### config.mk
export PLATFORM = ihp-sg13g2
export DESIGN_NAME = rs_10_8_encoder_seq
export DESIGN_NICKNAME = d
export VERILOG_FILES = /design/src/rtl/rs_10_8_pkg.sv /design/src/rtl/rs_10_8_encoder_seq_lfsr_step.sv /design/src/rtl/rs_10_8_encoder_seq.sv
export SDC_FILE = /design/constraint.sdc
export NUM_CORES = 1
export LEC_CHECK = 0
export ABC_CLOCK_PERIOD_IN_PS = 13340
export BUFFER_PORTS_ARGS = -buffer_cell sg13g2_buf_2
export CORE_ASPECT_RATIO = 1.5
export CORE_MARGIN = 20
export CORE_UTILIZATION = 62
export CTS_BUF_LIST = sg13g2_buf_8
export CTS_CLUSTER_SIZE = 4
export DETAILED_ROUTE_END_ITERATION = 10
export PLACE_DENSITY = 0.95
export SLEW_MARGIN = 20
export SYNTH_ARGS = -nofsm -noshare
export SYNTH_HDL_FRONTEND = slang
export SYNTH_SLANG_ARGS = --single-unit
### constraint.sdc
create_clock -name clk -period 13.34 [get_ports clk]
set_input_delay 2.001 -clock clk [delete_from_list [all_inputs] [get_ports clk]]
set_output_delay 2.001 -clock clk [all_outputs]
set_load 0.01 [all_outputs]
### src/rtl/rs_10_8_pkg.sv
// rs_10_8_pkg: GF(2^8) constants, types and multiplier shared by the RS(10,8)
// encoder and decoder.
package rs_10_8_pkg;
    localparam int SYM_W = 8;
    localparam int N_SYM = 10;
    localparam int K_SYM = 8;
    localparam logic [8:0] PRIM_POLY = 9'h11D;

    typedef logic [SYM_W-1:0] sym_t;
    typedef logic [N_SYM*SYM_W-1:0] codeword_t;

    localparam sym_t G1 = 8'h03;
    localparam sym_t G0 = 8'h02;

    // Shift-and-add multiply, reducing by the primitive polynomial each step
    function automatic sym_t gmul(sym_t a, sym_t b);
        sym_t p;
        sym_t x;
        p = '0;
        x = a;
        for (int i = 0; i < SYM_W; i++) begin
            if (b[i]) p ^= x;
            x = x[SYM_W-1] ? ((x << 1) ^ PRIM_POLY[SYM_W-1:0]) : (x << 1);
        end
        return p;
    endfunction
endpackage

### src/rtl/rs_10_8_encoder_seq_lfsr_step.sv
// rs_lfsr_step: one symbol of the g(x) = x^2 + 3x + 2 division LFSR.
module rs_lfsr_step
    import rs_10_8_pkg::*;
(
    input  logic [7:0] d,
    input  logic [7:0] r1,
    input  logic [7:0] r0,
    output logic [7:0] r1_next,
    output logic [7:0] r0_next
);
    logic [7:0] fb;

    assign fb      = d ^ r1;
    assign r1_next = r0 ^ gmul(fb, G1);
    assign r0_next = gmul(fb, G0);
endmodule

### src/rtl/rs_10_8_encoder_seq.sv
// rs_10_8_encoder_seq: systematic RS(10,8) encoder, symbol-serial LFSR with
// valid/ready handshakes on both the data and codeword sides.
module rs_10_8_encoder_seq
    import rs_10_8_pkg::*;
#(
    parameter int SYMS_PER_CYCLE = 1
) (
    input  logic        clk,
    input  logic        rst,
    input  logic        in_valid,
    output logic        in_ready,
    input  logic [63:0] data_in,
    output logic        out_valid,
    input  logic        out_ready,
    output logic [79:0] codeword_out,
    output logic        busy
);
    localparam logic [1:0] IDLE = 2'd0;
    localparam logic [1:0] ENC  = 2'd1;
    localparam logic [1:0] DONE = 2'd2;

    logic [1:0]  state;
    logic [63:0] hold;
    logic [63:0] shreg;
    logic [7:0]  r1;
    logic [7:0]  r0;
    logic [2:0]  cnt;
    logic [7:0]  c1 [SYMS_PER_CYCLE+1];
    logic [7:0]  c0 [SYMS_PER_CYCLE+1];
    logic        last;

    assign c1[0] = r1;
    assign c0[0] = r0;

    // Symbols are taken MSB-first from the top of the shift register
    for (genvar g = 0; g < SYMS_PER_CYCLE; g++) begin : g_step
        rs_lfsr_step u_step (
            .d       (shreg[63-8*g -: 8]),
            .r1      (c1[g]),
            .r0      (c0[g]),
            .r1_next (c1[g+1]),
            .r0_next (c0[g+1])
        );
    end

    assign last     = cnt == 3'(K_SYM - SYMS_PER_CYCLE);
    assign in_ready = state == IDLE;
    assign busy     = state != IDLE;

    always_ff @(posedge clk or posedge rst) begin
        if (rst) begin
            state        <= IDLE;
            hold         <= '0;
            shreg        <= '0;
            r1           <= '0;
            r0           <= '0;
            cnt          <= '0;
            out_valid    <= 1'b0;
            codeword_out <= '0;
        end else begin
            case (state)
                IDLE: if (in_valid) begin
                    hold  <= data_in;
                    shreg <= data_in;
                    r1    <= '0;
                    r0    <= '0;
                    cnt   <= '0;
                    state <= ENC;
                end
                ENC: begin
                    shreg <= shreg << (8 * SYMS_PER_CYCLE);
                    r1    <= c1[SYMS_PER_CYCLE];
                    r0    <= c0[SYMS_PER_CYCLE];
                    cnt   <= cnt + 3'(SYMS_PER_CYCLE);
                    if (last) begin
                        codeword_out <= {hold, c1[SYMS_PER_CYCLE], c0[SYMS_PER_CYCLE]};
                        out_valid    <= 1'b1;
                        state        <= DONE;
                    end
                end
                DONE: if (out_ready) begin
                    out_valid <= 1'b0;
                    state     <= IDLE;
                end
                default: state <= IDLE;
            endcase
        end
    end
endmodule
**Word level (Yosys, flattened, before mapping)**

Cells that the tools add are included.
Widths: inputs -> output; s select.

- Equal/unequal tests: 6
- Reductions and logical operators: 9
- Multiplexer cells: 15
- Bitwise gates (word level): 4
- $add $sub $neg: 1

Operators by type and width:

| cell | number |
|---|---|
| $pmux 64 s2 | 1 |
| $mux 64 | 1 |
| $pmux 8 s2 | 2 |
| $xor 8x8->8 | 3 |
| $mux 8 | 1 |
| $mux 2 | 3 |
| $ne 2x2->1 const B | 3 |
| $pmux 2 s3 | 1 |
| $pmux 3 s2 | 1 |
| $reduce_and 2->1 | 3 |
| $reduce_and 3->1 | 2 |
| $reduce_bool 2->1 | 3 |
| $mux 5 | 1 |
| $not 4->4 | 1 |
| $add 3x1->3 const B | 1 |
| $eq 3x3->1 const B | 1 |
| $mux 3 | 1 |
| $eq 2x1->1 const B | 1 |
| $eq 2x2->1 const B | 1 |
| $logic_not 2->1 | 1 |
| $mux 1 | 2 |
| $pmux 1 s2 | 1 |

- Output and inout bits: 83
- Register bits after elaboration: 230
- Input port bits: 68
- Word-level logic and storage cells: 43

**Longest topological paths before layout**

Gate-level depths: netlist of the first run.

- Depth after elaboration: 6
- Mapped depth: 8
- Gate-level depth less buffers: 5

**By module**

From an unflattened synthesis of the first run, not the netlist that was laid out.

- Cells, all modules: 658
- Area, all modules: 17,926.2 um^2

Modules (own cells, without submodules):

| module | cells an instance | instances | sequential area each (um^2) | area each (um^2) |
|---|---|---|---|---|
| rs_10_8_encoder_seq | 625 | 1 | 11,267.4 | 17,501.7 |
| rs_lfsr_step | 33 | 1 | 0.0 | 424.6 |

**Least setup slack after synthesis of the first run**

OpenSTA, ideal clock, no wires.

- Path kind: input to register
- Start point: input in_valid
- End point: register r0[3]
- Setup time: 131 ps
- Required time: 13,209 ps
- Slack: 10,665 ps
- Arrival time: 2,544 ps
- Path buffers: 3
- Stages on the path: 6
- Cell sequence: o21ai_1 buf_1 buf_2 buf_1 nand2_1 o21ai_1

- Word-level cells in the longest chain between the ends: 2

RTL lines:

| item | line | RTL |
|---|---|---|
| from (decl) | rs_10_8_encoder_seq.sv:10 | `input logic in_valid,` |
| $ne 2x2->1 (no source line) | n/a |  |
| $reduce_and 2->1 (no source line) | n/a |  |
| to (signal assigned) | rs_10_8_encoder_seq.sv:73 | `r0 <= c0[SYMS_PER_CYCLE];` |
| to (decl) | rs_10_8_encoder_seq.sv:26 | `logic [7:0] r0;` |

No other way between the ends.
A chain may end at the register's enable or synchronous reset.

==> run metrics, run 1 <==
die area 0.04359 sq mm; largest net degree at the start of global routing 17; CP max-delay cell buf_1; initial DRC count 453; Final Cycle Share 24.79%; Clock Tree Root buf_8; Synth top area share 64.31%; Via Count 6961; first-pass GRT wire length 52880 microns; nets 1131; Metal2 GRT Util 30.28%; gp weighted congestion 0.5287; failing checks fanout limit; Cell Area, Placed 0.01917 sq mm; sequential fraction of the synthesis area 64.31%; CTS tree built; post-synth net total 852; crit path capture type asynchronous set/reset pin; Netlist cell types 22; wl on Metal2 20380 microns; cell mode on critical path buf_1; kind of critical path input port to asynchronous set/reset pin; crit-path leading delay family buffers and inverters; final setup violation count 0; area delta synth->final 20.38%; vias in the first global route 7014; commonest cells after routing, fill and taps aside dfrbpq_1 (230), buf_2 (150), mux2_1 (130), buf_1 (105), buf_8 (81); pwr dens 136.7 mW/mm^2; relative slew slack 67.80%; max-slew violation count 0; Setup Skew 0.007813 ns; initial core utilization 63.93%; CTS sink cnt 230; Metal4 routed WL 1206 microns; Critical Path RT 13.50 ns; Worst EP arrival 3.46 ns; fin cells 1068; Buffers & Inverters on Critical Path 8; unrepaired setup endpoints after global routing false; CP startpoint kind input port; Yosys warning total 1; Worst Setup Slack, final 10.03 ns; dpl ws 9.715 ns; worst-margin pin slew 0.8074 ns; GRT Overall Usage 10.69%; I/O pins 151; die width 177.3 microns; Sequential Power Share 52.3%; slowest stage delay, CP 0.25 ns; Syn Area/Cell 22.35 sq um; row count 53; Max Fanout on Critical Path 8; total of max-cap violations 0; commonest non-fill, non-tap cell in the layout dfrbpq_1; Die Y 245.9 microns; WHS 0.2785 ns; total CTS buffers 75; Hold Violations, Final 0; Clk pwr share 22.9%; placed cell count 986; outcome complete, but fails checks; Sw Share 24.48%; tap cells 0; Synth Register Bits 230; internal power 2.177 mW; GRT Metal3 Usage 14.05%; Top Usage Layer GRT Metal2; Post-DP HPWL 25040 microns; Leak 588.6 nW; routed wl Metal3 13400 microns; cell taking the most area after synthesis dfrbpq_1; sw power 705.8 uW; final instance area 0.02109 sq mm; WL final 34990 microns; share of cells above drive strength 1 21.82%; hold crit path type flop to flop; Routed Antenna Nets 0; IO buf count 150; DR pass1 iterations 4; max-fanout violation count 1; top cells by area, synth dfrbpq_1 (64%), mux2_1 (13%), o21ai_1 (4.1%), nand2_1 (3.3%), a21oi_1 (3.0%); GRT overflow 0; Post-route DRC 0; cts repair resizes 0; # H-tree levels 4; Final min period 3.307 ns; Comb power frac 24.8%; final setup TNS 0 ns; post-synthesis cell count 784; initial antenna violation count 0; hold buffers post-CTS 0; Post-CTS Setup Inserts 0; DR vias/cell 6.518; IR drop worst, VDD 1040 uV; crit path cell chain buf_2 > inv_1 > buf_1 > buf_1 > buf_1 > buf_1 > buf_1 > buf_1; CTS max path bufs 3; Syn Std Cell Area 0.01752 sq mm; clk slew on worst S/H paths 0.02 ns; WL per Instance 32.76 microns; worst skew pair latency 0.31 ns; Max Clock Freq 302.4 MHz; GRT Metal4 Usage 0.1936%; Core Area 0.02741 sq mm; number of diodes 0
## cell usage after synthesis
library cell,n
mux2_1,130
buf_2,26
inv_1,18
buf_1,23
xor2_1,8
nand3_1,1
buf_8,1
nand2b_1,1
o21ai_1,79
nand4_1,2
a21o_1,15
buf_4,3
nand2_1,80
nor3_1,8
a21oi_1,57
a22oi_1,13
dfrbpq_1,230
nor2b_2,1
nor2b_1,1
nor2_1,3
and2_1,57
xnor2_1,27
## worst min-delay path: cells and delay by family, from the launching register on
kind             cells  cell delay (ns)
AND/OR/NAND/NOR      1             0.04
AO/OA/AOI/OAI        1             0.04
flip-flops           1             0.17
## power by group through the flow
stage          Clock [mW]  Sequential (mW)  Combinational, mW
6_report            0.659             1.51              0.716
5_1_grt             0.692             1.53              0.780
2_1_floorplan           0             1.50              0.471
3_5_place_dp            0             1.50              0.692
4_1_cts             0.662             1.51              0.717
3_3_place_gp            0             1.49              0.661
## layer usage
layer   share of wire (%)  vias up
Metal5                  0        -
Metal4                3.4        0
Metal3                 38      221
Metal2                 58     3291
Metal1                  -     3449
## sequential cells by signal (all words and copies together) (netlist names)
register	flops
cnt	3
codeword_out	80
hold	64
out_valid	1
r0	8
r1	8
shreg	64
state	2
## path summary, 6_finish.rpt
| check | from | end | slack [ns] | cells past startpoint |
|---|---|---|---|---|
| max reg2reg | state[0] | codeword_out[37] | 10.61 | 8 |
| min in group asynchronous | rst | shreg[14] | 1.99 | 2 |
| max | rst | codeword_out[61] | 10.03 | 8 |
| max in group clk | in_valid | hold[28] | 10.07 | 8 |
| min | shreg[40] | shreg[40] | 0.28 | 2 |
| min reg2reg | shreg[40] | shreg[40] | 0.28 | 2 |
## logic make-up (layout without fill, tap and decap cells)
logic type / after synthesis / in the layout / share of synthesized area [%]
XOR/XNOR: 35 / 35 / 2.900
AO/OA/AOI/OAI: 164 / 164 / 8.934
multiplexers: 130 / 130 / 13.46
flip-flops: 230 / 230 / 64.31
buffers and inverters: 71 / 355 / 3.241
AND/OR/NAND/NOR: 154 / 154 / 7.156
## stage by stage
stage          power, mW  utilization [%]
2_1_floorplan      1.971                -
3_3_place_gp       2.155            69.96
3_5_place_dp       2.197            69.96
4_1_cts            2.887            76.96
5_1_grt            3.002            76.96
6_report           2.884            76.96
## area by class of cell
cell class	instances	area [sq um]
clock inverters	1	7.258
fillers	948	6314
flip-flops and latches	230	11270
multi-input cells	483	5686
repair buffers	255	2123
clock buffers	81	1911
inverters	18	97.98
(Power assumes the default switching activity.)
==> inputs of run 2 (changes only) <==
--- a/config.mk
+++ b/config.mk
@@ -5,15 +5,15 @@
 export SDC_FILE = /design/constraint.sdc
 export NUM_CORES = 1
 export LEC_CHECK = 0
-export ABC_CLOCK_PERIOD_IN_PS = 13340
+export ABC_CLOCK_PERIOD_IN_PS = 2990
 export BUFFER_PORTS_ARGS = -buffer_cell sg13g2_buf_2
 export CORE_ASPECT_RATIO = 1.5
 export CORE_MARGIN = 20
-export CORE_UTILIZATION = 62
+export CORE_UTILIZATION = 52
 export CTS_BUF_LIST = sg13g2_buf_8
 export CTS_CLUSTER_SIZE = 4
 export DETAILED_ROUTE_END_ITERATION = 10
-export PLACE_DENSITY = 0.95
+export PLACE_DENSITY = 0.87
 export SLEW_MARGIN = 20
 export SYNTH_ARGS = -nofsm -noshare
 export SYNTH_HDL_FRONTEND = slang
==> constraint.sdc (replaced) <==
create_clock -name clk -period 2.99 [get_ports clk]
set_input_delay 0.4485 -clock clk [delete_from_list [all_inputs] [get_ports clk]]
set_output_delay 0.4485 -clock clk [all_outputs]
set_load 0.01 [all_outputs]
==> run 2 against run 1 <==
Net effect:
- the flow still finishes with violations (fanout limit)
- setup slack got worse by 8.7 ns
- combinational power grew to 4.3 times the previous value
- first-iteration DRC count down 40%
- global-route usage fell by 2.0 points
- flip-flop and latch count unchanged
- critical path type is now flop to flop
==> run metrics, run 2 (synthesized netlist as in run 1, its figures left out) <==
outcome complete, but fails checks; failing checks fanout limit; max-fanout violation count 1 (unchanged); initial DRC count 274 (-40%); Top reg by flops codeword_out; total of max-cap violations 0 (unchanged); hold crit path type input port to flop; hold buffers post-CTS 0 (unchanged); Comb power frac 24.2% (-0.6 points); Sequential Power Share 52.6% (+0.3 points); CTS max path bufs 3 (unchanged); DR vias/cell 6.195 (-5.0%); worst skew pair latency 0.32 ns (about the same); slowest stage delay, CP 0.45 ns (+0.20 ns); Clk pwr share 23.1% (+0.2 points); WL per Instance 30.58 microns (-6.7%); initial core utilization 53.54% (-10 points); CTS sink cnt 230 (unchanged); top flop regs codeword_out: 80 flops, hold: 64 flops, shreg: 64 flops; Critical Path RT 3.18 ns (-10.32 ns); # H-tree levels 4 (unchanged); Util after Layout 64.54% (-12 points); cts repair resizes 0 (unchanged); CP max-delay cell nand4_1; sw power 2.995 mW (+320%); commonest cells after routing, fill and taps aside dfrbpq_1 (230), buf_2 (154), mux2_1 (130), buf_1 (104), buf_8 (81); kind of critical path flop to flop; Hold Path Origin out_ready; worst-margin pin slew 0.5045 ns (-0.3028 ns); Max Fanout on Critical Path 8 (unchanged); Post-CTS Setup Inserts 0 (unchanged); vias in the first global route 6972 (-0.60%); Largest register FFs 80 (unchanged); Core Area 0.03273 sq mm (+19%); clk slew on worst S/H paths 0.03 ns (about the same); Worst EP arrival 1.85 ns (-1.61 ns); Final min period 1.661 ns; max-slew violation count 0 (unchanged); internal power 9.716 mW (+350%); tap cells 0 (unchanged); CP startpoint kind flop; Max Clock Freq 602.2 MHz; CTS tree built; worst reg2reg path depth 5 (-3); filler cell count in the final layout 1451 (+53%); gp weighted congestion 0.5244 (-0.81%); Leak 901.4 nW (+53%); WHS 0.2665 ns (-0.01197 ns); total CTS buffers 75 (unchanged); pwr dens 601.8 mW/mm^2 (+340%); Setup Skew 0.008242 ns (+0.0004294 ns); first-pass GRT wire length 50210 microns (-5.1%); final setup TNS 0 ns (unchanged); die area 0.05028 sq mm (+15%); relative slew slack 79.88% (+12 points); IO buf count 150 (unchanged); area delta synth->final 20.55%; number of diodes 0 (unchanged); crit path capture type flop; Clock Tree Root buf_8; Final Cycle Share 55.54%; r2r startpoint state[0]; commonest non-fill, non-tap cell in the layout dfrbpq_1; Post-DP HPWL 24500 microns (-2.2%); Power Total 12.71 mW (+340%); hold path depth 2 (unchanged); Sw Share 23.56% (-0.91 points); internal reg-to-reg setup slack 1.33 ns (-9.28 ns); Post-route DRC 0 (unchanged); unrepaired setup endpoints after global routing false; die width 189.9 microns (+7.1%); DR pass1 iterations 4 (unchanged); hold endpoint out_valid; nets 1134 (+0.27%); GRT Overall Usage 8.727% (-2.0 points); IR drop worst, VDD 7065 uV (+580%); largest net degree at the start of global routing 17 (unchanged); WL final 32760 microns (-6.4%); Routed Antenna Nets 0 (unchanged); GRT overflow 0 (unchanged); Cell Area, Placed 0.01921 sq mm (+0.16%); final instance area 0.02112 sq mm (+0.15%); Worst R2R End codeword_out[70]; I/O pins 151 (unchanged); Via Count 6635 (-4.7%); initial antenna violation count 0 (unchanged); cell mode on critical path buf_1; row count 58 (+9.4%); Die Y 264.8 microns (+7.7%); final setup violation count 0 (unchanged); Hold Violations, Final 0 (unchanged); crit path cell chain nor2b_2 > nand4_1 > buf_1 > buf_1 > mux2_1; share of cells above drive strength 1 22.22% (+0.41 points)
## run 2: cell types whose count changed in the layout (fill, tap and decap cells not counted), sizes merged
| cell | change |
|---|---|
| buf | +3 |
## run 2: metal layers
| layer | vias to the layer above | GRT usage (%) | share of wire [%] | wire length, microns |
|---|---|---|---|---|
| Metal2 | 3055 | 24.39 | 57 | 18830 |
| Metal1 | 3450 | - | - | - |
| Metal3 | 130 | 12.02 | 39 | 12920 |
| Metal5 | - | 0 | 0 | 0 |
| Metal4 | 0 | 0 | 3.1 | 1004 |
## run 2: cell type report
type | count | area (sq um) | share of cell area, %
clock buffer | 81 | 1911 | 9.045
clock inverter | 1 | 7.258 | 0.03436
inverter | 18 | 99.79 | 0.4724
multi-input combinational | 483 | 5686 | 26.92
sequential | 230 | 11270 | 53.34
timing repair buffer | 258 | 2152 | 10.19
## run 2: worst max path at each step
stage                     depth (start not counted)          endpoint      from  slack [ns]
after CTS                                         5  codeword_out[47]  state[0]        1.26
after floorplan                                   1            cnt[0]       rst        0.36
after global placement                            6          hold[31]  in_valid        1.23
after detailed placement                          6          hold[22]  in_valid        1.17
after global routing                              5  codeword_out[75]  state[0]        1.13
final                                             5  codeword_out[70]  state[0]        1.33
## run 2: worst max-delay path, delay by kind of cell (launching register included)
kind                   cells  cell delay (ns)
buffers and inverters      2             0.49
DFF                        1             0.25
muxes                      1             0.18
and+or+nand+nor            2             0.62
## run 2: stage by stage
| stage | std cells | worst slack [ns] |
|---|---|---|
| 2_1_floorplan | 784 | 0.3619 |
| 6_report | 1071 | 1.329 |
| 3_3_place_gp | 989 | 1.233 |
| 5_1_grt | 1071 | 1.127 |
| 3_5_place_dp | 989 | 1.166 |
| 4_1_cts | 1071 | 1.257 |
## run 2: power by group through the flow
| stage | logic [mW] | registers, mW | clock network, mW |
|---|---|---|---|
| 2_1_floorplan | 2.10 | 6.65 | 0 |
| 3_3_place_gp | 2.96 | 6.66 | 0 |
| 3_5_place_dp | 3.07 | 6.70 | 0 |
| 4_1_cts | 3.10 | 6.70 | 2.96 |
| 5_1_grt | 3.38 | 6.79 | 3.09 |
| 6_report | 3.08 | 6.69 | 2.94 |
==> inputs of run 3 (changes only) <==
--- a/config.mk
+++ b/config.mk
@@ -5,7 +5,7 @@
 export SDC_FILE = /design/constraint.sdc
 export NUM_CORES = 1
 export LEC_CHECK = 0
-export ABC_CLOCK_PERIOD_IN_PS = 2990
+export ABC_CLOCK_PERIOD_IN_PS = 1300
 export BUFFER_PORTS_ARGS = -buffer_cell sg13g2_buf_2
 export CORE_ASPECT_RATIO = 1.5
 export CORE_MARGIN = 20
==> constraint.sdc (replaced) <==
create_clock -name clk -period 1.3 [get_ports clk]
set_input_delay 0.195 -clock clk [delete_from_list [all_inputs] [get_ports clk]]
set_output_delay 0.195 -clock clk [all_outputs]
set_load 0.01 [all_outputs]
==> run 3 against run 2 <==
Net effect:
- the flow still finishes with violations (fanout limit)
- worst hold slack got worse by 0.19 ns
- first-iteration DRC count increased by 19%
- cell count increased by 4.6%
- utilization increased by 1.9 points
- routed wire length increased by 6.4%
- critical path depth increased by 1
- via count increased by 3.9%
- register-to-register slack got worse by 1.2 ns
- total power increased by 130%
- non-clock buffer count increased by 49
- cell area increased by 2.9%
- clock skew about the same
- critical path type unchanged
- critical endpoint is now codeword_out[5]
- largest cell class unchanged
- highest routed layer is now Metal5
==> run metrics, run 3 (synthesized netlist as in run 1, its figures left out) <==
initial antenna violation count 0 (unchanged); Post-DP HPWL 25640 microns (+4.7%); total of max-cap violations 0 (unchanged); slowest stage delay, CP 0.23 ns (-0.22 ns); DR pass1 iterations 4 (unchanged); Core Area 0.03273 sq mm (unchanged); max-fanout violation count 1 (unchanged); largest net degree at the start of global routing 17 (unchanged); I/O pins 151 (unchanged); clk slew on worst S/H paths 0.03 ns (about the same); WL per Instance 31.12 microns (+1.8%); Routed Antenna Nets 0 (unchanged); pwr dens 1372 mW/mm^2 (+130%); crit path capture type flop; relative slew slack 90.58% (+11 points); IR drop worst, VDD 14870 uV (+110%); Critical Path RT 1.48 ns (-1.70 ns); top flop regs codeword_out: 80 flops, hold: 64 flops, shreg: 64 flops; WHS 0.07543 ns (-0.1911 ns); crit-path leading delay family buffers and inverters; number of diodes 0 (unchanged); Top reg by flops codeword_out; crit path cell chain nor2b_2 > nand4_1 > buf_4 > buf_4 > buf_1 > o21ai_1; CP startpoint kind flop; initial core utilization 53.54% (unchanged); Post-CTS Setup Inserts 0 (unchanged); CTS max path bufs 3 (unchanged); Max Fanout on Critical Path 8 (unchanged); # H-tree levels 4 (unchanged); Util after Layout 66.44% (+1.9 points); Leak 884.9 nW (-1.8%); outcome complete, but fails checks; Setup Skew 0.008621 ns (+0.0003796 ns); WL final 34860 microns (+6.4%); Largest register FFs 80 (unchanged); Cell Area, Placed 0.01981 sq mm (+3.1%); failing checks fanout limit; CP max-delay cell dfrbpq_2; CTS tree built; final instance area 0.02175 sq mm (+2.9%); GRT Overall Usage 9.231% (+0.50 points); final setup violation count 0 (unchanged); area delta synth->final 24.11%; Max Clock Freq 849.3 MHz (+41%); hold crit path type input port to flop; initial DRC count 327 (+19%); worst-margin pin slew 0.2361 ns (-0.2685 ns); row count 58 (unchanged); gp weighted congestion 0.5293 (+0.93%); Final Cycle Share 90.57% (+35 points); unrepaired setup endpoints after global routing false; worst skew pair latency 0.32 ns (about the same); Post-route DRC 0 (unchanged); Final min period 1.177 ns (-0.4831 ns); die area 0.05028 sq mm (unchanged); IO buf count 150 (unchanged); Buffers & Inverters on Critical Path 3 (+1); tap cells 0 (unchanged); Worst EP arrival 1.35 ns (-0.50 ns); max-slew violation count 0 (unchanged); cell mode on critical path buf_4; final setup TNS 0 ns (unchanged); die width 189.9 microns (unchanged); kind of critical path flop to flop; Hold Violations, Final 0 (unchanged); first-pass GRT wire length 52630 microns (+4.8%); Die Y 264.8 microns (unchanged); Clock Tree Root buf_8; total CTS buffers 75 (unchanged); DR vias/cell 6.154 (-0.67%); CTS sink cnt 230 (unchanged); filler cell count in the final layout 1384 (-4.6%); commonest cells after routing, fill and taps aside dfrbpq_1 (229), buf_2 (175), mux2_1 (130), buf_1 (113), buf_8 (89); commonest non-fill, non-tap cell in the layout dfrbpq_1; Via Count 6892 (+3.9%); vias in the first global route 7181 (+3.0%); share of cells above drive strength 1 24.91% (+2.7 points); GRT overflow 0 (unchanged); nets 1183 (+4.3%)
## run 3: path summary, 6_finish.rpt
path | start | end | slack [ns] | depth (start not counted)
hold reg to reg | shreg[35] | shreg[35] | 0.28 | 2
min in group asynchronous | rst | codeword_out[48] | 0.27 | 3
setup / recovery | state[0] | codeword_out[5] | 0.12 | 6
setup reg to reg | state[0] | codeword_out[5] | 0.12 | 6
max in group asynchronous | rst | codeword_out[65] | 0.56 | 5
hold / removal | data_in[2] | shreg[2] | 0.08 | 3
## run 3: layer usage
metal   wire length [microns]  global-route usage [%]
Metal5                      8                       0
Metal4                   1104                  0.4108
Metal3                  13670                   12.66
Metal2                  20070                   25.45
## run 3: area by class of cell
| cell class | instances | area [sq um] | area share [%] |
|---|---|---|---|
| repair buffers | 307 | 2758 | 12.68 |
| multi-input cells | 483 | 5690 | 26.17 |
| flip-flops and latches | 230 | 11270 | 51.82 |
| inverters | 18 | 110.7 | 0.5090 |
| clock buffers | 81 | 1911 | 8.786 |
| clock inverters | 1 | 7.258 | 0.03338 |
## run 3: where the power goes
group	internal, mW	total [mW]	switching (mW)
combinational	4.02	7.64	3.62
sequential	14.2	15.4	1.24
clock	4.55	6.79	2.24
## run 3: per-stage QoR
step | power [mW] | worst slack [ns] | std cells
3_5_place_dp | 23.02 | 0.04916 | 1037
6_report | 29.84 | 0.1226 | 1120
3_3_place_gp | 22.64 | 0.08050 | 1035
2_1_floorplan | 20.07 | 0.2129 | 784
4_1_cts | 29.95 | 0.02201 | 1120
5_1_grt | 31.16 | 0.01611 | 1120
## run 3: tightest hold or removal path, stage by stage
cell	delay [ns]
buf_2	0.07
a22oi_1	0.06
inv_1	0.03
## run 3: what timing repair did
item                                   in CTS  in global routing
endpoints found under the hold margin       1                  0
hold buffers                                1                  0
setup endpoints to repair                   0                 46
gates resized for setup                     0                  2
